Note: the PDK is modified. The flow below ran on IHP SG13G2 with a modified .lib file, in which the cells' delays, pin capacitances and power were randomly rescaled. The results are therefore not those of the original IHP SG13G2. The other PDK files (.lef, .gds, wire RC) are unchanged.

<file path="src/rtl/answer_gen_pkg.sv">
// ---------------------------------------------------------------------------
// game_pkg -- shared types and constants for the answer generator.
//   digit_t      : one BCD digit (4 bits)
//   BCD_MAX      : largest legal BCD digit value
//   gen_state_t  : answer_gen FSM states
//   LFSR_TAPS    : tap mask for x^16+x^14+x^13+x^11+1 (bits 15,13,12,10)
//   lfsr_feedback: XOR of the tapped bits, shifted into bit 0
// ---------------------------------------------------------------------------
package game_pkg;

  typedef logic [3:0] digit_t;

  localparam digit_t BCD_MAX = 4'd9;

  typedef enum logic [1:0] {
    IDLE   = 2'd0,
    DRAW   = 2'd1,
    COMMIT = 2'd2
  } gen_state_t;

  localparam logic [15:0] LFSR_TAPS = 16'hB400;

  function automatic logic lfsr_feedback(input logic [15:0] s);
    return ^(s & LFSR_TAPS);
  endfunction

endpackage

</file>
<file path="src/rtl/answer_gen_if.sv">
// ---------------------------------------------------------------------------
// answer_gen_if -- link between the comparator and the answer generator.
//   round, Max_digit          : comparator -> generator (draw request)
//   answer0..answer2          : committed BCD digits (ones, tens, hundreds)
//   answer_valid              : committed answer matches current round/width
//   busy                      : a draw is in progress
// Modports:
//   master : comparator side (drives round/Max_digit)
//   slave  : answer_gen side (drives answers and status)
// ---------------------------------------------------------------------------
interface answer_gen_if;
  import game_pkg::*;

  logic [1:0] round;
  logic [1:0] Max_digit;
  digit_t     answer0;
  digit_t     answer1;
  digit_t     answer2;
  logic       answer_valid;
  logic       busy;

  modport master (
    output round, Max_digit,
    input  answer0, answer1, answer2, answer_valid, busy
  );

  modport slave (
    input  round, Max_digit,
    output answer0, answer1, answer2, answer_valid, busy
  );

endinterface

</file>
<file path="src/rtl/answer_gen_lfsr16.sv">
// ---------------------------------------------------------------------------
// lfsr16 -- free-running 16-bit Fibonacci LFSR, shifting left.
//   clk     : system clock
//   restart : asynchronous active-high reset, loads seed
//   seed    : reset value (must be nonzero, otherwise the LFSR locks up)
//   q       : current register value
// ---------------------------------------------------------------------------
module lfsr16
  import game_pkg::*;
(
  input  logic        clk,
  input  logic        restart,
  input  logic [15:0] seed,
  output logic [15:0] q
);

  logic [15:0] lfsr_q;
  logic [15:0] lfsr_d;

  always_comb begin
    lfsr_d = {lfsr_q[14:0], lfsr_feedback(lfsr_q)};
  end

  always_ff @(posedge clk or posedge restart) begin
    if (restart) begin
      lfsr_q <= seed;
    end else begin
      lfsr_q <= lfsr_d;
    end
  end

  assign q = lfsr_q;

endmodule

</file>
<file path="src/rtl/answer_gen.sv">
// ---------------------------------------------------------------------------
// answer_gen -- draws the secret BCD answer for the guess comparator.
//   clk     : system clock
//   restart : asynchronous active-high reset
//   bus     : answer_gen_if.slave (round, Max_digit in; answers, status out)
// Parameters:
//   SEED      : LFSR reset value (nonzero)
//   MAX_TRIES : consecutive rejected nibbles per digit before fallback (1..15)
// A new answer is drawn after reset and whenever round or Max_digit changes.
// Digits are collected in a shadow register and copied to the outputs in a
// single COMMIT cycle, so the outputs never show a partially drawn answer.
// Optional build macro ANSWER_LEAD_NONZERO_EN: the most significant digit of
// a multi-digit answer may not be zero.
// ---------------------------------------------------------------------------
module answer_gen
  import game_pkg::*;
#(
  parameter logic [15:0] SEED      = 16'hACE1,
  parameter int unsigned MAX_TRIES = 8
) (
  input  logic         clk,
  input  logic         restart,
  answer_gen_if.slave  bus
);

  localparam logic [3:0] TRY_LAST = 4'(MAX_TRIES - 1);

  logic [15:0] lfsr;
  digit_t      cand;
  logic        unused_lfsr_hi;

  lfsr16 u_lfsr (
    .clk     (clk),
    .restart (restart),
    .seed    (SEED),
    .q       (lfsr)
  );

  assign cand           = lfsr[3:0];
  assign unused_lfsr_hi = ^lfsr[15:4];

  gen_state_t   state_q, state_d;
  logic [1:0]   round_q, round_d;
  logic [1:0]   maxd_q, maxd_d;
  logic         start_pending_q, start_pending_d;
  logic [1:0]   idx_q, idx_d;
  logic [3:0]   tries_q, tries_d;
  digit_t [2:0] shadow_q, shadow_d;
  digit_t [2:0] answer_q, answer_d;
  logic         valid_q, valid_d;
  logic         busy_q, busy_d;

  logic         trigger;
  logic [1:0]   last_idx;
  logic         lead_digit;
  logic         reject;
  logic         accept;
  digit_t       fallback_val;
  digit_t       accept_val;
  digit_t [2:0] commit_val;

  assign trigger  = start_pending_q || (bus.round != round_q) || (bus.Max_digit != maxd_q);
  assign last_idx = maxd_q - 2'd1;

`ifdef ANSWER_LEAD_NONZERO_EN
  assign lead_digit = (maxd_q >= 2'd2) && (idx_q == last_idx);
`else
  assign lead_digit = 1'b0;
`endif

  // The leading digit's fallback maps 10..15 to 1..6; a rejected zero can
  // only reach the fallback on that digit, and it is forced to 1.
  assign reject       = (cand > BCD_MAX) || (lead_digit && (cand == 4'd0));
  assign fallback_val = lead_digit ? ((cand > BCD_MAX) ? cand - 4'd9 : 4'd1)
                                   : cand - 4'd10;
  assign accept       = !reject || (tries_q == TRY_LAST);
  assign accept_val   = reject ? fallback_val : cand;

  // Digits at or above the configured width commit as zero.
  for (genvar gi = 0; gi < 3; gi++) begin : g_commit
    assign commit_val[gi] = (2'(gi) < maxd_q) ? shadow_q[gi] : 4'd0;
  end

  always_comb begin
    state_d         = state_q;
    round_d         = round_q;
    maxd_d          = maxd_q;
    start_pending_d = start_pending_q;
    idx_d           = idx_q;
    tries_d         = tries_q;
    shadow_d        = shadow_q;
    answer_d        = answer_q;
    valid_d         = valid_q;
    busy_d          = busy_q;

    if (trigger) begin
      // A trigger overrides any draw or commit in flight; the previously
      // committed answer stays on the outputs but is flagged invalid.
      round_d         = bus.round;
      maxd_d          = bus.Max_digit;
      start_pending_d = 1'b0;
      valid_d         = 1'b0;
      idx_d           = 2'd0;
      tries_d         = 4'd0;
      if (bus.Max_digit == 2'd0) begin
        state_d = IDLE;
        busy_d  = 1'b0;
      end else begin
        state_d = DRAW;
        busy_d  = 1'b1;
      end
    end else begin
      case (state_q)
        DRAW: begin
          if (accept) begin
            shadow_d[idx_q] = accept_val;
            tries_d         = 4'd0;
            if (idx_q == last_idx) begin
              state_d = COMMIT;
            end else begin
              idx_d = idx_q + 2'd1;
            end
          end else begin
            tries_d = tries_q + 4'd1;
          end
        end
        COMMIT: begin
          answer_d = commit_val;
          valid_d  = 1'b1;
          busy_d   = 1'b0;
          state_d  = IDLE;
        end
        default: begin
        end
      endcase
    end
  end

  always_ff @(posedge clk or posedge restart) begin
    if (restart) begin
      state_q         <= IDLE;
      round_q         <= 2'd0;
      maxd_q          <= 2'd0;
      start_pending_q <= 1'b1;
      idx_q           <= 2'd0;
      tries_q         <= 4'd0;
      shadow_q        <= '0;
      answer_q        <= '0;
      valid_q         <= 1'b0;
      busy_q          <= 1'b0;
    end else begin
      state_q         <= state_d;
      round_q         <= round_d;
      maxd_q          <= maxd_d;
      start_pending_q <= start_pending_d;
      idx_q           <= idx_d;
      tries_q         <= tries_d;
      shadow_q        <= shadow_d;
      answer_q        <= answer_d;
      valid_q         <= valid_d;
      busy_q          <= busy_d;
    end
  end

  assign bus.answer0      = answer_q[0];
  assign bus.answer1      = answer_q[1];
  assign bus.answer2      = answer_q[2];
  assign bus.answer_valid = valid_q;
  assign bus.busy         = busy_q;

endmodule

</file>
<file path="src/flat_wrapper.sv">
// flat-port wrapper written by rule: the top's interface ports become plain ports
module answer_gen_flat import game_pkg::*;
#(
  parameter logic [15:0] SEED      = 16'hACE1,
  parameter int unsigned MAX_TRIES = 8
)
  (clk, restart, bus_round, bus_Max_digit, bus_answer0, bus_answer1, bus_answer2, bus_answer_valid, bus_busy);
  answer_gen_if bus_i ();
  input  logic clk;
  input  logic restart;
  input wire logic [$bits(bus_i.round)-1:0] bus_round;
  input wire logic [$bits(bus_i.Max_digit)-1:0] bus_Max_digit;
  output wire logic [$bits(bus_i.answer0)-1:0] bus_answer0;
  output wire logic [$bits(bus_i.answer1)-1:0] bus_answer1;
  output wire logic [$bits(bus_i.answer2)-1:0] bus_answer2;
  output wire logic [$bits(bus_i.answer_valid)-1:0] bus_answer_valid;
  output wire logic [$bits(bus_i.busy)-1:0] bus_busy;
  assign bus_i.round = bus_round;
  assign bus_i.Max_digit = bus_Max_digit;
  assign bus_answer0 = bus_i.answer0;
  assign bus_answer1 = bus_i.answer1;
  assign bus_answer2 = bus_i.answer2;
  assign bus_answer_valid = bus_i.answer_valid;
  assign bus_busy = bus_i.busy;
  answer_gen #(.SEED(SEED), .MAX_TRIES(MAX_TRIES)) u_core (.clk(clk), .restart(restart), .bus(bus_i));
endmodule
</file>
<file path="config.mk">
export PLATFORM = ihp-sg13g2
export DESIGN_NAME = answer_gen_flat
export DESIGN_NICKNAME = d
export VERILOG_FILES = /design/src/rtl/answer_gen_pkg.sv /design/src/rtl/answer_gen_if.sv /design/src/rtl/answer_gen_lfsr16.sv /design/src/rtl/answer_gen.sv /design/src/flat_wrapper.sv
export SDC_FILE = /design/constraint.sdc
export NUM_CORES = 1
export LEC_CHECK = 0
export BUFFER_PORTS_ARGS = -buffer_cell sg13g2_buf_4
export CAP_MARGIN = 20
export CORE_MARGIN = 22
export CORE_UTILIZATION = 25
export CTS_CLUSTER_SIZE = 8
export DETAILED_ROUTE_END_ITERATION = 10
export GPL_TIMING_DRIVEN = 0
export LIB_FILES = /design/modified/sg13g2_stdcell_typ_1p20V_25C.lib
export PLACE_DENSITY = 0.54
export SLEW_MARGIN = 40
export SYNTH_ARGS = -nofsm -noshare
export SYNTH_HDL_FRONTEND = slang
export SYNTH_SLANG_ARGS = --single-unit
</file>
<file path="constraint.sdc">
create_clock -name clk -period 1.4 [get_ports clk]
set_input_delay 0.28 -clock clk [delete_from_list [all_inputs] [get_ports clk]]
set_output_delay 0.28 -clock clk [all_outputs]
set_load 0.005 [all_outputs]
</file>
<file path="ihp-sg13g2_excerpts/config.mk">
# Some lines of ihp-sg13g2/config.mk
# The design's config.mk overrides what is set with ?=.
export DONT_USE_CELLS += \
sg13g2_lgcp_1 \
sg13g2_sighold \
sg13g2_slgcp_1 \
sg13g2_dfrbp_2
export MIN_ROUTING_LAYER    ?= Metal2
export MAX_ROUTING_LAYER    ?= Metal5
</file>
<file path="ihp-sg13g2_excerpts/tech.lef">
# Some lines of ihp-sg13g2/lef/sg13g2_tech.lef
LAYER Metal1
  TYPE ROUTING ;
  DIRECTION HORIZONTAL ;
  PITCH 0.42 ;
  WIDTH 0.16 ;
END Metal1
LAYER Metal2
  TYPE ROUTING ;
  DIRECTION VERTICAL ;
  PITCH 0.48 ;
  WIDTH 0.20 ;
END Metal2
LAYER Metal3
  TYPE ROUTING ;
  DIRECTION HORIZONTAL ;
  PITCH 0.42 ;
  WIDTH 0.20 ;
END Metal3
LAYER Metal4
  TYPE ROUTING ;
  DIRECTION VERTICAL ;
  PITCH 0.48 ;
  WIDTH 0.20 ;
END Metal4
LAYER Metal5
  TYPE ROUTING ;
  DIRECTION HORIZONTAL ;
  PITCH 0.42 ;
  WIDTH 0.20 ;
END Metal5
# Some lines of ihp-sg13g2/lef/sg13g2_stdcell.lef
SITE CoreSite
  CLASS CORE ;
  SIZE 0.48 BY 3.78 ;
END CoreSite
</file>
<file path="ihp-sg13g2_excerpts/setRC.tcl">
# Some lines of ihp-sg13g2/setRC.tcl
# kohm/um and pF/um, for estimates until the routed wires are extracted.
set_layer_rc -layer Metal2 -resistance 2.53519E-03 -capacitance 1.69121E-04
set_layer_rc -layer Metal3 -resistance 1.54329E-03 -capacitance 1.82832E-04
set_layer_rc -layer Metal4 -resistance 6.31424E-04 -capacitance 1.66454E-04
set_layer_rc -layer Metal5 -resistance 6.84051E-04 -capacitance 8.57431E-05
set_wire_rc -signal -resistance 2.07259E-03 -capacitance 1.73072E-04
set_wire_rc -clock -resistance 2.48603E-03 -capacitance 1.44812E-04
</file>
<file path="ihp-sg13g2_excerpts/modified/cells.lib">
/* modified .lib (not the original values) */
/* An excerpt, not the whole library; the values are the modified ones that the flow read. Cells:
   for some kinds of gate, the type with the most total area after synthesis (run 1). It also covers
   part of the worst setup path after synthesis (run 1). Some of that path's arcs have their delay
   table, with only the index points near the path's slews and loads. Where several tables fit an
   arc's edges, the slowest sets its delay; tables that set no delay on this path are left out. The
   other tables are samples, cut to their first index points. Everything else is left out. */
/* /design/modified/sg13g2_stdcell_typ_1p20V_25C.lib (modified) */
library (sg13g2_stdcell_typ_1p20V_25C) {
  delay_model : table_lookup;
  capacitive_load_unit (1,pf);
  leakage_power_unit : "1pW";
  time_unit : "1ns";
  voltage_unit : "1V";
  input_threshold_pct_fall : 50;
  input_threshold_pct_rise : 50;
  nom_voltage : 1.2;
  output_threshold_pct_fall : 50;
  output_threshold_pct_rise : 50;
  slew_lower_threshold_pct_fall : 20;
  slew_lower_threshold_pct_rise : 20;
  slew_upper_threshold_pct_fall : 80;
  slew_upper_threshold_pct_rise : 80;
  power_lut_template (POWER_7x7ds1) {
    variable_1 : input_transition_time;
    variable_2 : total_output_net_capacitance;
  }
  lu_table_template (TIMING_DELAY_7x7ds1) {
    variable_1 : input_net_transition;
    variable_2 : total_output_net_capacitance;
  }
  power_lut_template (passive_POWER_7x1ds1) {
    variable_1 : input_transition_time;
  }
  cell (sg13g2_a21oi_1) {
    area : 9.072;
    cell_leakage_power : 130.504;
    pin (Y) {
      direction : "output";
      function : "!((A1*A2)+B1)";
      timing () {
        related_pin : "A1";
        timing_sense : negative_unate;
        timing_type : combinational;
        cell_rise (TIMING_DELAY_7x7ds1) {
          index_1 ("0.0186, 0.0966");
          index_2 ("0.001, 0.0234");
          values ( \
            "0.0408119, 0.155472", \
            "0.0632036, 0.183711" \
          );
        }
      }
    }
    pin (A1) {
      direction : "input";
      capacitance : 0.00394824;
      rise_capacitance : 0.00391156;
      fall_capacitance : 0.00398492;
    }
    pin (A2) {
      direction : "input";
      capacitance : 0.00399483;
      rise_capacitance : 0.00405552;
      fall_capacitance : 0.00393414;
    }
    pin (B1) {
      direction : "input";
      capacitance : 0.00377056;
      rise_capacitance : 0.00386293;
      fall_capacitance : 0.0036782;
    }
  }
  cell (sg13g2_and2_1) {
    area : 9.072;
    cell_leakage_power : 158.251;
    pin (X) {
      direction : "output";
      function : "(A*B)";
      timing () {
        related_pin : "A";
        timing_sense : positive_unate;
        timing_type : combinational;
        cell_rise (TIMING_DELAY_7x7ds1) {
          index_1 ("0.0186, 0.0966, 0.174");
          index_2 ("0.001, 0.0234, 0.039");
          values ( \
            "0.053701, 0.109416, 0.144816", \
            "0.0797746, 0.136278, 0.171616", \
            "0.0968849, 0.154058, 0.189579" \
          );
        }
      }
      internal_power () {
        related_pin : "B";
        rise_power (POWER_7x7ds1) {
          index_1 ("0.0186, 0.0966");
          index_2 ("0.001, 0.0234");
          values ( \
            "0.00667488, 0.00701866", \
            "0.00646429, 0.00677204" \
          );
        }
      }
    }
    pin (A) {
      direction : "input";
      capacitance : 0.00320363;
      rise_capacitance : 0.00320591;
      fall_capacitance : 0.00320133;
    }
    pin (B) {
      direction : "input";
      capacitance : 0.00319551;
      rise_capacitance : 0.00326277;
      fall_capacitance : 0.00312825;
    }
  }
  cell (sg13g2_buf_2) {
    area : 9.072;
    pin (X) {
      direction : "output";
      function : "A";
      timing () {
        related_pin : "A";
        timing_sense : positive_unate;
        timing_type : combinational;
        cell_fall (TIMING_DELAY_7x7ds1) {
          index_1 ("0.0186, 0.0966");
          index_2 ("0.001, 0.0468");
          values ( \
            "0.0683734, 0.137276", \
            "0.109008, 0.179367" \
          );
        }
      }
    }
    pin (A) {
      direction : "input";
      capacitance : 0.00254068;
      rise_capacitance : 0.00258311;
      fall_capacitance : 0.00249825;
    }
  }
  cell (sg13g2_buf_8) {
    area : 23.5872;
    cell_leakage_power : 948.985;
    pin (X) {
      direction : "output";
      function : "A";
      timing () {
        related_pin : "A";
        timing_sense : positive_unate;
        timing_type : combinational;
        cell_rise (TIMING_DELAY_7x7ds1) {
          index_1 ("0.0186, 0.0966, 0.174");
          index_2 ("0.001, 0.1872, 0.312");
          values ( \
            "0.0625748, 0.144156, 0.193287", \
            "0.10492, 0.187818, 0.236783", \
            "0.132469, 0.217567, 0.266426" \
          );
        }
      }
    }
    pin (A) {
      direction : "input";
      capacitance : 0.00830881;
      rise_capacitance : 0.00844758;
      fall_capacitance : 0.00817004;
    }
  }
  cell (sg13g2_dfrbpq_1) {
    area : 48.9888;
    cell_leakage_power : 612.619;
    pin (Q) {
      direction : "output";
      function : "IQ";
      timing () {
        related_pin : "CLK";
        timing_sense : non_unate;
        timing_type : rising_edge;
        cell_rise (TIMING_DELAY_7x7ds1) {
          index_1 ("0.0186, 0.0966");
          index_2 ("0.001, 0.0234");
          values ( \
            "0.168817, 0.23928", \
            "0.209394, 0.280478" \
          );
        }
      }
    }
    pin (CLK) {
      direction : "input";
      capacitance : 0.00265889;
      rise_capacitance : 0.00285058;
      fall_capacitance : 0.00243526;
      internal_power () {
        rise_power (passive_POWER_7x1ds1) {
          index_1 ("0.0186, 0.0966");
          values ( \
            "0.00662808, 0.0063963" \
          );
        }
      }
    }
    pin (D) {
      direction : "input";
      capacitance : 0.00136284;
      rise_capacitance : 0.00135315;
      fall_capacitance : 0.00137253;
    }
    pin (RESET_B) {
      direction : "input";
      capacitance : 0.00488319;
      rise_capacitance : 0.00489273;
      fall_capacitance : 0.00487524;
    }
    ff (IQ,IQN) {
      clear : "RESET_B'";
      clocked_on : "CLK";
      next_state : "D";
    }
  }
  cell (sg13g2_inv_1) {
    area : 5.4432;
    cell_leakage_power : 117.816;
    pin (Y) {
      direction : "output";
      function : "!(A)";
      timing () {
        related_pin : "A";
        timing_sense : negative_unate;
        timing_type : combinational;
        cell_rise (TIMING_DELAY_7x7ds1) {
          index_1 ("0.0186, 0.0966");
          index_2 ("0.001, 0.0234");
          values ( \
            "0.0203591, 0.0840479", \
            "0.0394351, 0.126105" \
          );
        }
      }
    }
    pin (A) {
      direction : "input";
      capacitance : 0.00286745;
      rise_capacitance : 0.0029192;
      fall_capacitance : 0.00281571;
    }
  }
  cell (sg13g2_mux2_1) {
    area : 18.144;
    cell_leakage_power : 290.68;
    pin (X) {
      direction : "output";
      function : "(!S*A0)+(S*A1)";
      timing () {
        related_pin : "S";
        timing_sense : negative_unate;
        timing_type : combinational;
        when : "(A0 * !A1)";
        cell_fall (TIMING_DELAY_7x7ds1) {
          index_1 ("0.0186, 0.0966");
          index_2 ("0.001, 0.0234");
          values ( \
            "0.138607, 0.204684", \
            "0.171992, 0.237997" \
          );
        }
      }
      internal_power () {
        related_pin : "S";
        rise_power (POWER_7x7ds1) {
          index_1 ("0.0186, 0.0966, 0.174");
          index_2 ("0.001, 0.0234, 0.039");
          values ( \
            "0.00662604, 0.00690388, 0.00692396", \
            "0.00655936, 0.00682311, 0.00686574", \
            "0.00653659, 0.00674865, 0.00679362" \
          );
        }
      }
    }
    pin (A0) {
      direction : "input";
      capacitance : 0.00264152;
      rise_capacitance : 0.00268186;
      fall_capacitance : 0.00260118;
    }
    pin (A1) {
      direction : "input";
      capacitance : 0.00274038;
      rise_capacitance : 0.00278056;
      fall_capacitance : 0.0027002;
    }
    pin (S) {
      direction : "input";
      capacitance : 0.00479779;
      rise_capacitance : 0.00484176;
      fall_capacitance : 0.00475383;
    }
  }
  cell (sg13g2_nand2b_1) {
    area : 9.072;
    cell_leakage_power : 146.625;
    pin (Y) {
      direction : "output";
      function : "!(!A_N*B)";
    }
    pin (A_N) {
      direction : "input";
      capacitance : 0.00215249;
      rise_capacitance : 0.00218122;
      fall_capacitance : 0.00212377;
    }
    pin (B) {
      direction : "input";
      capacitance : 0.00290436;
      rise_capacitance : 0.00301796;
      fall_capacitance : 0.00279076;
    }
  }
  cell (sg13g2_nand4_1) {
    area : 10.8864;
    pin (Y) {
      direction : "output";
      function : "!(A*B*C*D)";
      timing () {
        related_pin : "B";
        timing_sense : negative_unate;
        timing_type : combinational;
        cell_fall (TIMING_DELAY_7x7ds1) {
          index_1 ("0.0186, 0.0966, 0.174");
          index_2 ("0.001, 0.0234");
          values ( \
            "0.0626764, 0.219294", \
            "0.085452, 0.247478", \
            "0.101672, 0.274204" \
          );
        }
      }
    }
    pin (A) {
      direction : "input";
      capacitance : 0.00275619;
      rise_capacitance : 0.00278637;
      fall_capacitance : 0.002726;
    }
    pin (B) {
      direction : "input";
      capacitance : 0.00288993;
      rise_capacitance : 0.0029827;
      fall_capacitance : 0.00279714;
    }
    pin (C) {
      direction : "input";
      capacitance : 0.00290791;
      rise_capacitance : 0.00301288;
      fall_capacitance : 0.00280293;
    }
    pin (D) {
      direction : "input";
      capacitance : 0.00287937;
      rise_capacitance : 0.00299642;
      fall_capacitance : 0.00276232;
    }
  }
  cell (sg13g2_nor2_1) {
    area : 7.2576;
    pin (Y) {
      direction : "output";
      function : "!(A+B)";
      timing () {
        related_pin : "A";
        timing_sense : negative_unate;
        timing_type : combinational;
        cell_rise (TIMING_DELAY_7x7ds1) {
          index_1 ("0.0186, 0.0966");
          index_2 ("0.001, 0.0234");
          values ( \
            "0.0360752, 0.148709", \
            "0.0564251, 0.175474" \
          );
        }
      }
    }
    pin (A) {
      direction : "input";
      capacitance : 0.00352719;
      rise_capacitance : 0.00349413;
      fall_capacitance : 0.00356025;
    }
    pin (B) {
      direction : "input";
      capacitance : 0.00338611;
      rise_capacitance : 0.00347161;
      fall_capacitance : 0.00330059;
    }
  }
  cell (sg13g2_nor2_2) {
    area : 10.8864;
    pin (Y) {
      direction : "output";
      function : "!(A+B)";
      timing () {
        related_pin : "B";
        timing_sense : negative_unate;
        timing_type : combinational;
        cell_rise (TIMING_DELAY_7x7ds1) {
          index_1 ("0.0186, 0.0966");
          index_2 ("0.001, 0.0234, 0.039");
          values ( \
            "0.0267124, 0.0854128, 0.124678", \
            "0.044363, 0.114588, 0.154735" \
          );
        }
      }
    }
    pin (A) {
      direction : "input";
      capacitance : 0.00673185;
      rise_capacitance : 0.00667882;
      fall_capacitance : 0.00678489;
    }
    pin (B) {
      direction : "input";
      capacitance : 0.00650101;
      rise_capacitance : 0.0066713;
      fall_capacitance : 0.00633071;
    }
  }
  cell (sg13g2_nor2b_1) {
    area : 9.072;
    cell_leakage_power : 282.66;
    pin (Y) {
      direction : "output";
      function : "!(A+!B_N)";
    }
    pin (A) {
      direction : "input";
      capacitance : 0.00339124;
      rise_capacitance : 0.00347696;
      fall_capacitance : 0.00330551;
    }
    pin (B_N) {
      direction : "input";
      capacitance : 0.00262848;
      rise_capacitance : 0.00266351;
      fall_capacitance : 0.00259346;
    }
  }
  cell (sg13g2_o21ai_1) {
    area : 9.072;
    cell_leakage_power : 258.346;
    pin (Y) {
      direction : "output";
      function : "!((A1+A2)*B1)";
      timing () {
        related_pin : "A1";
        timing_sense : negative_unate;
        timing_type : combinational;
        cell_rise (TIMING_DELAY_7x7ds1) {
          index_1 ("0.0186, 0.0966, 0.174");
          index_2 ("0.001, 0.0234");
          values ( \
            "0.0949149, 0.31755", \
            "0.135395, 0.363565", \
            "0.161715, 0.402946" \
          );
        }
      }
    }
    pin (A1) {
      direction : "input";
      capacitance : 0.00337155;
      rise_capacitance : 0.00346418;
      fall_capacitance : 0.00327892;
    }
    pin (A2) {
      direction : "input";
      capacitance : 0.0033406;
      rise_capacitance : 0.00352754;
      fall_capacitance : 0.00315366;
    }
    pin (B1) {
      direction : "input";
      capacitance : 0.00320963;
      rise_capacitance : 0.00329962;
      fall_capacitance : 0.00311964;
    }
  }
  cell (sg13g2_or3_2) {
    area : 14.5152;
    cell_leakage_power : 214.685;
    pin (X) {
      direction : "output";
      function : "(A+B+C)";
      timing () {
        related_pin : "A";
        timing_sense : positive_unate;
        timing_type : combinational;
        cell_rise (TIMING_DELAY_7x7ds1) {
          index_1 ("0.0186, 0.0966");
          index_2 ("0.001, 0.0468");
          values ( \
            "0.0982987, 0.195526", \
            "0.156083, 0.254244" \
          );
        }
      }
    }
    pin (A) {
      direction : "input";
      capacitance : 0.00338725;
      rise_capacitance : 0.00339811;
      fall_capacitance : 0.00337638;
    }
    pin (B) {
      direction : "input";
      capacitance : 0.00330322;
      rise_capacitance : 0.00334879;
      fall_capacitance : 0.00325764;
    }
    pin (C) {
      direction : "input";
      capacitance : 0.00313969;
      rise_capacitance : 0.00326845;
      fall_capacitance : 0.00301093;
    }
  }
  cell (sg13g2_tiehi) {
    area : 7.2576;
    cell_leakage_power : 79.5506;
    pin (L_HI) {
      direction : "output";
      function : "1";
    }
  }
  cell (sg13g2_xnor2_1) {
    area : 14.5152;
    cell_leakage_power : 303.837;
    pin (Y) {
      direction : "output";
      function : "!(A^B)";
    }
    pin (A) {
      direction : "input";
      capacitance : 0.00708346;
      rise_capacitance : 0.00712527;
      fall_capacitance : 0.00704164;
    }
    pin (B) {
      direction : "input";
      capacitance : 0.00641127;
      rise_capacitance : 0.00643811;
      fall_capacitance : 0.00638443;
    }
  }
  cell (sg13g2_xor2_1) {
    area : 14.5152;
    pin (X) {
      direction : "output";
      function : "(A^B)";
      timing () {
        related_pin : "A";
        timing_sense : positive_unate;
        timing_type : combinational;
        when : "!B";
        cell_fall (TIMING_DELAY_7x7ds1) {
          index_1 ("0.0186, 0.0966");
          index_2 ("0.001, 0.0234");
          values ( \
            "0.106941, 0.182012", \
            "0.14223, 0.218537" \
          );
        }
      }
    }
    pin (A) {
      direction : "input";
      capacitance : 0.00723904;
      rise_capacitance : 0.0073252;
      fall_capacitance : 0.00715287;
    }
    pin (B) {
      direction : "input";
      capacitance : 0.00647087;
      rise_capacitance : 0.00657313;
      fall_capacitance : 0.00636861;
    }
  }
}
</file>
The following results are with the modified .lib, not the original.
### After elaboration in Yosys (flattened, before gate mapping)

Index checks and enable logic that the tools add are counted.

* register bits after elaboration: 55
* input bits: 6
* output and inout port bits: 14
* logic and storage cells: 74

* add/sub/neg operators: 4
* magnitude comparators: 6
* equality and inequality tests: 9
* mux-type cells: 24
* bitwise operators: 1
* reductions and logical operators: 15

Operator list (count)
* 2-to-1 mux 4 bit: 8
* XOR reduction 16 bit: 1
* 2-to-1 mux 2 bit: 7
* bitwise mux 12 bit: 1
* AND reduction 3 bit: 3
* demux 4 bit (select 2 bit): 1
* 2-to-1 mux 1 bit: 6
* inequality test 3 x 1 -> 1 bit, second input constant: 2
* nonzero test 2 bit: 3
* adder 4 x 1 -> 4 bit, second input constant: 1
* == test 4 x 3 -> 1 bit, second input constant: 1
* > comparator 4 bit, second input constant: 1
* < comparator 1 x 2 -> 1 bit, first input constant: 2
* inequality test 2 bit: 2
* one-hot mux 2 bit (2 select lines): 1
* subtractor 4 bit, second input constant: 1
* logical OR 1 bit: 3
* < comparator 2 x 3 -> 1 bit, second input constant: 1
* nonzero test 3 bit: 1
* adder 2 x 1 -> 2 bit, second input constant: 1
* == test 2 x 1 -> 1 bit, second input constant: 1
* == test 2 bit: 1
* == test 2 bit, second input constant: 1
* greater-or-equal comparator 2 x 1 -> 1 bit, second input constant: 1
* 8 further kinds: 8

### Logic depth before layout (Yosys ltp)

Gate-level depths: netlist (run 1).

* depth after elaboration: 6
* gate-level depth with buffers: 8
* mapped depth without buffers: 5

### Worst setup path before layout (run 1)

No wires, ideal clock.

* path kind: in2reg
* from: input bus_Max_digit[1]
* to: register u_core.answer_q, in the netlist u_core.bus.answer0[0]
* setup time: 0.131 ns
* arrival: 0.999 ns
* required time: 1.269 ns
* slack: 0.270 ns
* cell stages on the path: 7
* cell sequence: xor2_1 nor2_1 nand4_1 buf_2 nor2_2 buf_8 mux2_1

* word-level cells in the longest chain between the ends: 4

RTL lines
* start, declared: RTL line flat_wrapper.sv:12 `input wire logic [$bits(bus_i.Max_digit)-1:0] bus_Max_digit;`
* inequality test 2 bit: RTL line answer_gen.sv:62 `assign trigger = start_pending_q || (bus.round != round_q) || (bus.Max_digit != maxd_q);`
* logical OR 1 bit: RTL line answer_gen.sv:62
* inverter 1 bit (no source line)
* AND reduction 2 bit (no source line)
* end signal, assigned: RTL line answer_gen.sv:159 `answer_q <= answer_d;`
* end, declared: RTL line answer_gen.sv:49 `digit_t [2:0] answer_q, answer_d;`

No other way between the ends.
A chain may end at the register's enable or synchronous reset.

### Worst setup path after layout (run 1)

* from: register u_core.maxd_q[1]
* to: register u_core.answer_q, in the netlist u_core.bus.answer1[2]

* word-level cells in the longest chain between the ends: 4
* elaborated cells between the ends (all ways): 6
* classes of those cells: 1 x order compare; 1 x eq/ne; 1 x mux; 1 x bitwise; 2 x reduce/logical

RTL lines
* start, declared: RTL line answer_gen.sv:44 `logic [1:0] maxd_q, maxd_d;`
* start signal, assigned: RTL line answer_gen.sv:154 `maxd_q <= maxd_d;`
* inequality test 2 bit: RTL line answer_gen.sv:62
* logical OR 1 bit: RTL line answer_gen.sv:62
* inverter 1 bit (no source line)
* AND reduction 2 bit (no source line)

Several ways; a longest one is shown, not always the timed one.

### The excerpt's cells in the synthesized netlist (run 1)

Cells by type
* dfrbpq_1: count 55, area 2694.4 µm²
* mux2_1: count 25, area 453.6 µm²
* and2_1: count 10, area 90.7 µm²
* xnor2_1: count 6, area 87.1 µm²
* a21oi_1: count 9, area 81.6 µm²
* nor2b_1: count 8, area 72.6 µm²
* xor2_1: count 5, area 72.6 µm²
* inv_1: count 13, area 70.8 µm²
* buf_8: count 2, area 47.2 µm²
* nor2_1: count 6, area 43.5 µm²
* nand2b_1: count 4, area 36.3 µm²
* o21ai_1: count 4, area 36.3 µm²
* nor2_2: count 2, area 21.8 µm²
* or3_2: count 1, area 14.5 µm²
* nand4_1: count 1, area 10.9 µm²
* buf_2: count 1, area 9.1 µm²
* tiehi: count 1, area 7.3 µm²
* other types (10): count 23, area 226.8 µm²
* total: count 176, area 4077.0 µm²

### Cell delays on the worst setup path before layout (run 1)

No wires, ideal clock.

* path kind: in2reg
* input arrival: 0.2800 ns

Arc by arc
* xor2_1: arc A -> X, edges fall -> fall, input transition 0.0000 ns, output load 0.0036 pF, arc delay 0.1071 ns, arrival at the output 0.3871 ns
* nor2_1: arc A -> Y, edges fall -> rise, input transition 0.0546 ns, output load 0.0030 pF, arc delay 0.0557 ns, arrival at the output 0.4428 ns
* nand4_1: arc B -> Y, edges rise -> fall, input transition 0.0433 ns, output load 0.0025 pF, arc delay 0.0805 ns, arrival at the output 0.5232 ns
* buf_2: arc A -> X, edges fall -> fall, input transition 0.0622 ns, output load 0.0221 pF, arc delay 0.1232 ns, arrival at the output 0.6465 ns
* nor2_2: arc B -> Y, edges fall -> rise, input transition 0.0530 ns, output load 0.0181 pF, arc delay 0.0833 ns, arrival at the output 0.7298 ns
* buf_8: arc A -> X, edges rise -> rise, input transition 0.0824 ns, output load 0.0484 pF, arc delay 0.1183 ns, arrival at the output 0.8480 ns
* mux2_1: arc S -> X, edges rise -> fall, input transition 0.0446 ns, output load 0.0014 pF, arc delay 0.1508 ns, arrival at the output 0.9989 ns

* arrival: 0.9989 ns
* required time: 1.2686 ns
* slack: 0.2697 ns

The following results are with the modified .lib, not the original.
==> key figures, run 1 <==
Yosys
  – Synthesized instance count: roughly 180
  – Most used DFF post-synth: dfrbpq_1
  – Most frequent cell after synthesis: dfrbpq_1
  – Synthesis warning total: 1
  – Synthesized Nets: 182
  – Sequential share of the synthesized area: 0.661
  – Share of Yosys cell area claimed by the top area cell type: 0.661
  – Largest area contributor in the netlist: dfrbpq_1
  – Synth Register Bits: 55
  – Synth cell count leaders: dfrbpq_1, mux2_1, inv_1
  – Synthesized area: between 4000 and 5000 sq um
  – Synth area leaders: dfrbpq_1, mux2_1, and2_1
  – Mean Syn Cell Area: 23.2 sq um
  – Distinct cell type count after synthesis: 27

Critical path
  – Setup crit end kind: register
  – R2R setup slack: about 0.13 ns
  – Crit-path leading delay family: buffers and inverters
  – Critical path class: register to register
  – Most frequent CP cell: buf_8
  – Worst-path fanout max: 8
  – Setup crit start kind: register
  – Critical Path Slowest Stage Cell: dfrbpq_1
  – CP max stage delay: around 0.21 ns
  – Crit path arrival time: 1.41 ns
  – Req. time, crit path: roughly 1.6 ns
  – Critical-path cell list: buf_8, xor2_1, nor2_1, nand4_1, buf_2, nor2_2, buf_8, buf_8, mux2_1
  – WP buf/inv: 4

Power and ir drop
  – Total power: between 1500 and 2000 uW
  – Cell Int Power: roughly 1400 uW
  – Switching Fraction: 0.208
  – Power Density: ~390 nW/um^2
  – Sequential power share: 0.703
  – Clock share of power: 0.245
  – Maximum VDD drop: roughly 3100 uV
  – Pleak: a little under 1 uW
  – Part of the power in combinational logic: 0.051
  – Net Sw Power: around 380 uW

Floorplan
  – Total core area: about 16000 sq um
  – Die width: ~170 um
  – Row count: 33
  – Starting density of the core: 0.257
  – Die ar.: 29500 sq um
  – Die span in y: roughly 170 um
  – Tap cells: 0
  – IO Count: 20

Timing
  – Final setup violation count: 0
  – Worst Clk Skew: about 0.0032 ns
  – Final period utilization: 0.906
  – FMAX: approximately 790 MHz
  – Final hold vios: 0
  – Setup repair after global routing missed its margin: false
  – Max-slew headroom: 0.891
  – Setup TNS: 0 ns
  – Slew Limit Fails: 0
  – Final min period: ~1.3 ns
  – Setup ws final: 0.132 ns
  – Tightest Pin Transition: about 0.27 ns
  – Max-fanout violation count: 0

Global route
  – Vias in the first global route: between 1000 and 1500
  – First-pass GRT wire length: about 9.4 mm
  – Largest net degree at the start of global routing: 9
  – Antenna violations before repair: 0
  – Overflow after GRT: 0
  – Overall fraction of global-route tracks in use: 0.0299

Placement
  – Routability Congestion: about 0.48
  – Placed inst area: 4430 sq um
  – Post-DP HPWL: ~4.3 mm
  – I/O Buffers: 19
  – DP Worst Slack: -0.203 ns

Detailed routing
  – Metal4 wire len: 27 um
  – Metal2 WL: 2.98 mm
  – Metal3 wire length: approximately 2.9 mm
  – DRT Pass-1 Iters: 4
  – Drt first-iter violations: 40
  – Post-route ant nets: 0
  – Via count: 1308
  – DRT Wirelength: between 5 and 6 mm
  – DRC: 0
  – Drt wl/cell: roughly 26 um
  – Top Metal Used: Metal4
  – Vias/cell: 5.84

CTS
  – Clock slew at reported path FFs: 0.05 ns
  – CTS tree: done
  – Clk sinks: 55
  – Clock latency on the worst-skew pair: 0.27 ns
  – CTS Buffer Depth: 2
  – CTS Buf Count: 9
  – H-tree levels: 3
  – Hold buffers post-CTS: 0
  – Root Buffer: buf_4

Finish
  – Ant. Diodes: 0
  – Post-layout net count: between 200 and 250
  – Layout cell share with drive strength beyond 1: 0.201
  – Filler Cells Inserted: around 1100
  – Synth-to-Final Area Change: 14.6%
  – Cell area after layout: around 4700 sq um
  – Final Util: 0.294

Flow run
  – Max-cap violations: 0

Status
  – Outcome: finished, final reports clean

Hold path
  – HP Class: input pin to register
## repair_timing
item	in CTS	in global routing
gates resized for setup	2	4
endpoints found under the setup margin	8	24
setup buffers	3	6
pin swaps	0	3
## flip-flops by register name, summed over array words and instances, names as in the netlist
name	cells
u_core.bus.answer_valid	1
u_core.bus.answer2	4
u_core.tries_q	4
u_core.maxd_q	2
u_core.u_lfsr.q	16
u_core.bus.busy	1
u_core.idx_q	2
u_core.round_q	2
u_core.shadow_q	12
u_core.state_q	2
u_core.start_pending_q	1
u_core.bus.answer0	4
u_core.bus.answer1	4
## routing by layer
metal   global-route usage  vias up
Metal1                   -      714
Metal2              0.0690      590
Metal3              0.0525        4
Metal4                   0        0
Metal5                   0        -
## layout by cell type (no fill, tap or decap), types with 2 or more instances in the layout
master	n
nor2b_1	8
mux2_1	25
nand3b_1	2
a21oi_1	9
buf_1	19
nand3_1	2
nand2b_1	4
xor2_1	5
dfrbpq_1	54
and2_1	10
xnor2_1	6
nand2b_2	2
o21ai_1	4
buf_4	31
nor3_1	3
nor2_1	6
buf_2	3
nor4_1	2
inv_1	13
buf_8	3
nor2_2	2
nand2_1	3
## metrics by stage
step / hold WS (ns) / instances
CTS: 0.164 / 219
detailed placement: 0.203 / 206
global route: 0.145 / 224
floorplan: 0.198 / 176
finish: 0.178 / 224
global placement: 0.201 / 195
## worst paths after layout
kind / startpoint / endpoint / depth (start not counted)
max: u_core.maxd_q[1] / u_core.bus.answer1[2] / 9
min: bus_round[1] / u_core.round_q[1] / 2
max reg2reg: u_core.maxd_q[1] / u_core.bus.answer1[2] / 9
min reg2reg: u_core.u_lfsr.q[5] / u_core.u_lfsr.q[6] / 0
max in group asynchronous: restart / u_core.u_lfsr.q[14] / 5
min in group asynchronous: restart / u_core.bus.answer0[1] / 3
## area by class of cell
class	instances	area, sq um	share of cell area
buffer	9	99.8	0.0214
clock buffer	9	131	0.0280
clock inverter	1	5.44	0.00117
inverter	13	72.6	0.0155
multi-input combinational	98	1200	0.258
sequential	55	2700	0.577
tie	1	7.26	0.00155
timing repair buffer	38	455	0.0975
## power by group through the flow
stage                     logic (uW)  clock network [uW]  registers [uW]
after CTS                       94.3                 470            1280
after global placement          86.5                   0            1300
after floorplan                 65.2                   0            1290
final                           93.0                 446            1280
after detailed placement        93.0                   0            1300
after global routing             103                 515            1280
## logic make-up after synthesis
kind of cell,count (synthesis),share of synthesized area
compound gates,15,0.0356
mux,25,0.111
simple gates,47,0.109
other cells,1,0.00178
xor+xnor,11,0.0392
buf+inv,22,0.0418
flops,55,0.661
(Power assumes the default switching activity.)
==> run 2: changes to the inputs <==
Settings changed: CORE_UTILIZATION 25 to 45, PLACE_DENSITY 0.54 to 0.8, SETUP_SLACK_MARGIN set to 0.5, SLEW_MARGIN 40 to not set.
The following results are with the modified .lib, not the original.
==> key figures, run 2 (same netlist as run 1, synthesis figures left out) <==
Status
  – Outcome: finished, final reports clean

Hold path
  – Hold Crit Start: bus_Max_digit[0]
  – HP Class: input pin to register

Global route
  – Overall fraction of global-route tracks in use: 0.0417 (+0.0117)
  – Overflow after GRT: 0 (unchanged)
  – First-pass GRT wire length: 8.73 mm (-7.1%)
  – Antenna violations before repair: 0 (unchanged)
  – Vias in the first global route: 1355 (-9.6%)
  – Largest net degree at the start of global routing: 9 (unchanged)

CTS
  – CTS Buffer Depth: 2 (unchanged)
  – Clk sinks: 55 (unchanged)
  – Root Buffer: buf_4
  – Clock slew at reported path FFs: 0.06 ns (about the same)
  – CTS tree: done
  – CTS Buf Count: 9 (unchanged)
  – H-tree levels: 3 (unchanged)
  – Clock latency on the worst-skew pair: 0.27 ns (about the same)

Critical path
  – Setup crit start: u_core.maxd_q[0]
  – Setup crit start kind: register
  – Critical path class: register to register
  – Setup crit end kind: register
  – Critical-path cell list: xnor2_1, nand4_1, buf_2, buf_1, nand3b_1, buf_4, mux2_1
  – Worst R2R Start: u_core.maxd_q[0]
  – CP max stage delay: 0.29 ns (+0.08 ns)
  – Worst-path fanout max: 5 (-3)
  – Crit path arrival time: 1.38 ns (-0.03 ns)
  – Critical Path Slowest Stage Cell: dfrbpq_1
  – Req. time, crit path: 1.54 ns (about the same)

Finish
  – Storage element area: 2710 sq um (+0.54%)
  – Ant. Diodes: 0 (unchanged)
  – Layout cell share with drive strength beyond 1: 0.251 (+0.0501)
  – Filler Cells Inserted: 472 (-55%)
  – Area taken by multi-input logic gates: 1240 sq um (+2.9%)
  – Max reg flops: 16 (unchanged)
  – Final Util: 0.551 (+0.256)
  – Commonest non-fill, non-tap cells in the layout: dfrbpq_1, buf_1, mux2_1, buf_4, inv_1
  – Commonest non-fill, non-tap cell in the layout: dfrbpq_1
  – Post-layout net count: 244 (+5.6%)
  – Synth-to-Final Area Change: 21.3%

Flow run
  – Max-cap violations: 0 (unchanged)

Timing
  – Max-slew headroom: 0.905 (+0.0131)
  – Max-fanout violation count: 0 (unchanged)
  – Tightest Pin Transition: 0.239 ns (-0.0327 ns)
  – Worst hold slack: 0.176 ns (-0.00142 ns)
  – FMAX: 805 MHz (+2.1%)
  – Final period utilization: 0.887 (-0.0187)
  – Final setup violation count: 0 (unchanged)
  – Setup TNS: 0 ns (unchanged)
  – Final min period: 1.24 ns (-0.0261 ns)
  – Setup repair after global routing missed its margin: true
  – Final hold vios: 0 (unchanged)
  – Worst Clk Skew: 0.00971 ns (+0.00654 ns)
  – Slew Limit Fails: 0 (unchanged)

Floorplan
  – Total core area: 8980 sq um (-43%)
  – IO Count: 20 (unchanged)
  – Starting density of the core: 0.454 (+0.197)
  – Die span in y: 139 um (-19%)
  – Tap cells: 0 (unchanged)
  – Row count: 25 (-24%)
  – Die ar.: 19400 sq um (-34%)
  – Die width: 139 um (-19%)

Placement
  – I/O Buffers: 19 (unchanged)
  – Post-DP HPWL: 3.98 mm (-6.4%)
  – Routability Congestion: 0.497 (+3.5%)

Detailed routing
  – Drt first-iter violations: 79 (+98%)
  – Via count: 1314 (+0.46%)
  – DRT Wirelength: 5.66 mm (-3.5%)
  – DRT Pass-1 Iters: 3 (-1)
  – Drt wl/cell: 23.3 um (-11%)
  – Post-route ant nets: 0 (unchanged)
  – Vias/cell: 5.41 (-7.4%)
  – DRC: 0 (unchanged)

Power and ir drop
  – Power Density: 376 nW/um^2 (-3.2%)
  – Pleak: 0.389 uW (-60%)
  – Total power: 1860 uW (+2.5%)
  – Maximum VDD drop: 1640 uV (-47%)
-- run 2: worst paths after layout --
path | end | slack, ns | cells after the start
max | u_core.shadow_q[7] | 0.16 | 7
min | u_core.maxd_q[0] | 0.18 | 2
max reg2reg | u_core.shadow_q[7] | 0.16 | 7
min reg2reg | u_core.u_lfsr.q[7] | 0.21 | 0
max in group asynchronous | u_core.u_lfsr.q[10] | 0.58 | 5
min in group asynchronous | u_core.bus.answer0[3] | 0.40 | 3
-- run 2: where the power goes --
| group | internal, uW | switching [uW] | total [uW] |
|---|---|---|---|
| combinational | 44.5 | 53.1 | 97.6 |
| clock | 158 | 325 | 484 |
| sequential | 1270 | 13.8 | 1280 |
| total | 1470 | 392 | 1860 |
-- run 2: through the flow --
stage	std cells	instance area, sq um	worst slack (ns)
after floorplan	176	4110	0.275
after CTS	232	4800	0.167
final	243	4950	0.158
after global routing	243	4950	0.0906
after global placement	195	4390	0.0921
after detailed placement	206	4470	-0.169
-- run 2: area by class of cell --
class / instances / share of cell area
sequential: 55 / 0.548
multi-input combinational: 98 / 0.251
timing repair buffer: 51 / 0.125
clock buffer: 15 / 0.0352
buffer: 9 / 0.0235
inverter: 13 / 0.0154
tie: 1 / 0.00147
clock inverter: 1 / 0.00110
-- run 2: timing repair --
item	in CTS	in global routing
setup buffers	10	11
pin swaps	5	1
endpoints found under the setup margin	42	48
hold buffers	0	0
gates resized for setup	12	15
-- run 2: worst max-delay path: cells and delay by family, from the launching register on --
kind                   cells  cell delay, ns
flip-flops                 1            0.29
buffers and inverters      3            0.33
AND/OR/NAND/NOR            2            0.21
multiplexers               1            0.13
XOR/XNOR                   1            0.15
-- run 2: routing by layer --
metal	routed length [um]	global-route usage	vias to the layer above
Metal2	3290	0.109	552
Metal1	-	-	752
Metal4	52	0	0
Metal3	2310	0.0632	10
Metal5	0	0	-
==> run 3: changes to the inputs <==
Settings changed: PLACE_DENSITY 0.8 to 0.77.
Clock period 1.4 ns to 1.15 ns, I/O delays scaled along.
The following results are with the modified .lib, not the original.
==> key figures, run 3 (same netlist as run 1, synthesis figures left out) <==
CTS
  – Clk sinks: 55 (unchanged)
  – CTS Buf Count: 9 (unchanged)
  – H-tree levels: 3 (unchanged)
  – CTS Buffer Depth: 2 (unchanged)
  – Root Buffer: buf_4
  – Clock slew at reported path FFs: 0.06 ns (about the same)
  – CTS tree: done
  – Hold buffers post-CTS: 0 (unchanged)
  – Clock latency on the worst-skew pair: 0.27 ns (about the same)

Hold path
  – HP Class: input pin to register

Power and ir drop
  – Power Density: 434 nW/um^2 (+15%)
  – Net Sw Power: 463 uW (+18%)
  – Part of the power in combinational logic: 0.056 (+0.004)
  – Sequential power share: 0.690 (+0.002)
  – Switching Fraction: 0.205 (-0.00585)
  – Pleak: 0.381 uW (-2.1%)
  – Maximum VDD drop: 6380 uV (+290%)
  – Cell Int Power: 1800 uW (+22%)
  – Clock share of power: 0.254 (-0.006)
  – Total power: 2260 uW (+21%)

Global route
  – First-pass GRT wire length: 9.32 mm (+6.8%)
  – Overall fraction of global-route tracks in use: 0.0448 (+0.00318)
  – Overflow after GRT: 0 (unchanged)
  – Vias in the first global route: 1441 (+6.3%)
  – Antenna violations before repair: 0 (unchanged)
  – Largest net degree at the start of global routing: 9 (unchanged)

Critical path
  – Critical Path Sink: u_core.idx_q[0]
  – Setup crit start: u_core.maxd_q[1]
  – Most frequent CP cell: buf_8
  – Critical Path Slowest Stage Cell: dfrbpq_1
  – Req. time, crit path: 1.30 ns (-0.24 ns)
  – Setup crit end kind: register
  – Critical-path cell list: buf_8, buf_2, buf_8, xor2_1, mux2_1, nor3_2, xnor2_1, nor2_1
  – Critical path class: register to register
  – Worst R2R Start: u_core.maxd_q[1]
  – CP max stage delay: 0.21 ns (-0.08 ns)
  – Crit path arrival time: 1.42 ns (+0.04 ns)
  – Worst R2R Path Depth: 8 (+1)
  – Reg-to-reg endpoint: u_core.idx_q[0]
  – Worst-path fanout max: 3 (-2)
  – R2R setup slack: -0.11 ns (-0.27 ns)
  – Setup crit start kind: register

Timing
  – FMAX: 792 MHz (-1.6%)
  – Worst hold slack: 0.126 ns (-0.0500 ns)
  – Setup TNS: -2.40 ns (-2.40 ns)
  – Slew Limit Fails: 0 (unchanged)
  – Worst Clk Skew: 0.00804 ns (-0.00168 ns)
  – Final setup violation count: 33 (+33)
  – Final min period: 1.26 ns (+0.0206 ns)
  – Tightest Pin Transition: 0.280 ns (+0.0411 ns)
  – Final hold vios: 0 (unchanged)
  – Final period utilization: 1.10 (+0.211)
  – Max-fanout violation count: 0 (unchanged)
  – Max-slew headroom: 0.888 (-0.0164)
  – Setup repair after global routing missed its margin: true
  – Setup ws final: -0.112 ns (-0.271 ns)

Finish
  – Max reg flops: 16 (unchanged)
  – Layout cell share with drive strength beyond 1: 0.302 (+0.0506)
  – Filler Cells Inserted: 440 (-6.8%)
  – Commonest non-fill, non-tap cells in the layout: buf_1, dfrbpq_1, mux2_1
  – Synth-to-Final Area Change: 27.7%
  – Commonest non-fill, non-tap cell in the layout: buf_1
  – Post-layout net count: 253 (+3.7%)
  – Ant. Diodes: 0 (unchanged)

Detailed routing
  – Top Metal Used: Metal4
  – Via count: 1348 (+2.6%)
  – Metal2 WL: 3.39 mm (+3.0%)
  – Metal3 wire length: 2.50 mm (+8.0%)
  – Drt wl/cell: 23.6 um (+1.4%)
  – Post-route ant nets: 0 (unchanged)
  – DRT Wirelength: 5.95 mm (+5.1%)
  – Metal4 wire len: 58 um (+12%)
  – DRC: 0 (unchanged)
  – DRT Pass-1 Iters: 4 (+1)
  – Drt first-iter violations: 60 (-24%)
  – Vias/cell: 5.35 (-1.1%)

Flow run
  – Max-cap violations: 0 (unchanged)

Floorplan
  – Row count: 25 (unchanged)
  – Total core area: 8980 sq um (unchanged)
  – IO Count: 20 (unchanged)
  – Die span in y: 139 um (unchanged)
  – Starting density of the core: 0.454 (unchanged)
  – Die ar.: 19400 sq um (unchanged)
  – Tap cells: 0 (unchanged)
  – Die width: 139 um (unchanged)

Placement
  – Post-DP HPWL: 3.86 mm (-3.1%)
  – Routability Congestion: 0.499 (+0.44%)
  – I/O Buffers: 19 (unchanged)

Status
  – Outcome: finished, violations left
  – Violated checks: negative setup slack
[run 3: changes by cell type in the layout (fill, tap and decap cells not counted), sizes merged]
| cell | delta |
|---|---|
| buf | +9 |
[run 3: routing by layer]
layer | vias to the layer above | GRT usage
Metal2 | 567 | 0.109
Metal3 | 12 | 0.0748
Metal1 | 769 | -
Metal5 | - | 0
Metal4 | 0 | 0
[run 3: final cells by class]
cell class                      instances  area [sq um]  area share
Buffer                                  9           116      0.0223
Clock buffer                           15           174      0.0334
Clock inverter                          1          5.44     0.00105
Inverter                               13          76.2      0.0146
Multi-Input combinational cell         98          1230       0.236
Sequential cell                        55          2730       0.524
Tie cell                                1          7.26     0.00139
Timing Repair Buffer                   60           871       0.167
[run 3: metrics by stage]
step	utilization	cell area, sq um	instances	worst slack [ns]
after floorplan	-	4100	176	0.0361
after global placement	0.487	4380	195	-0.131
after detailed placement	0.496	4460	206	-0.403
after CTS	0.574	5150	250	-0.102
after global routing	0.580	5210	252	-0.171
final	0.580	5210	252	-0.112
[run 3: worst min path at each step]
stage                               endpoint                from  cells after the start
final                      u_core.round_q[0]        bus_round[0]                      2
after global routing       u_core.round_q[0]        bus_round[0]                      2
after CTS                  u_core.round_q[0]        bus_round[0]                      2
after detailed placement  u_core.u_lfsr.q[6]  u_core.u_lfsr.q[5]                      0
after global placement    u_core.u_lfsr.q[9]  u_core.u_lfsr.q[8]                      0
after floorplan           u_core.u_lfsr.q[6]  u_core.u_lfsr.q[5]                      0
[run 3: worst max-delay path: cells and delay by family (launching register included)]
| kind | cells | cell delay (ns) |
|---|---|---|
| buf+inv | 3 | 0.26 |
| flops | 1 | 0.21 |
| simple gates | 2 | 0.17 |
| mux | 1 | 0.21 |
| xor+xnor | 2 | 0.29 |
[run 3: power by group through the flow]
stage	clock [uW]	combinational (uW)	sequential, uW
final	574	126	1560
after global routing	659	135	1560
after CTS	592	124	1560
after detailed placement	0	111	1580
after global placement	0	103	1580
after floorplan	0	80.9	1570
[run 3: what timing repair did]
| item | 4_1_cts | 5_1_grt |
|---|---|---|
| endpoints found under the setup margin | 65 | 57 |
| resized for setup | 55 | 7 |
| setup buffers | 28 | 2 |
| pin swaps | 10 | 4 |
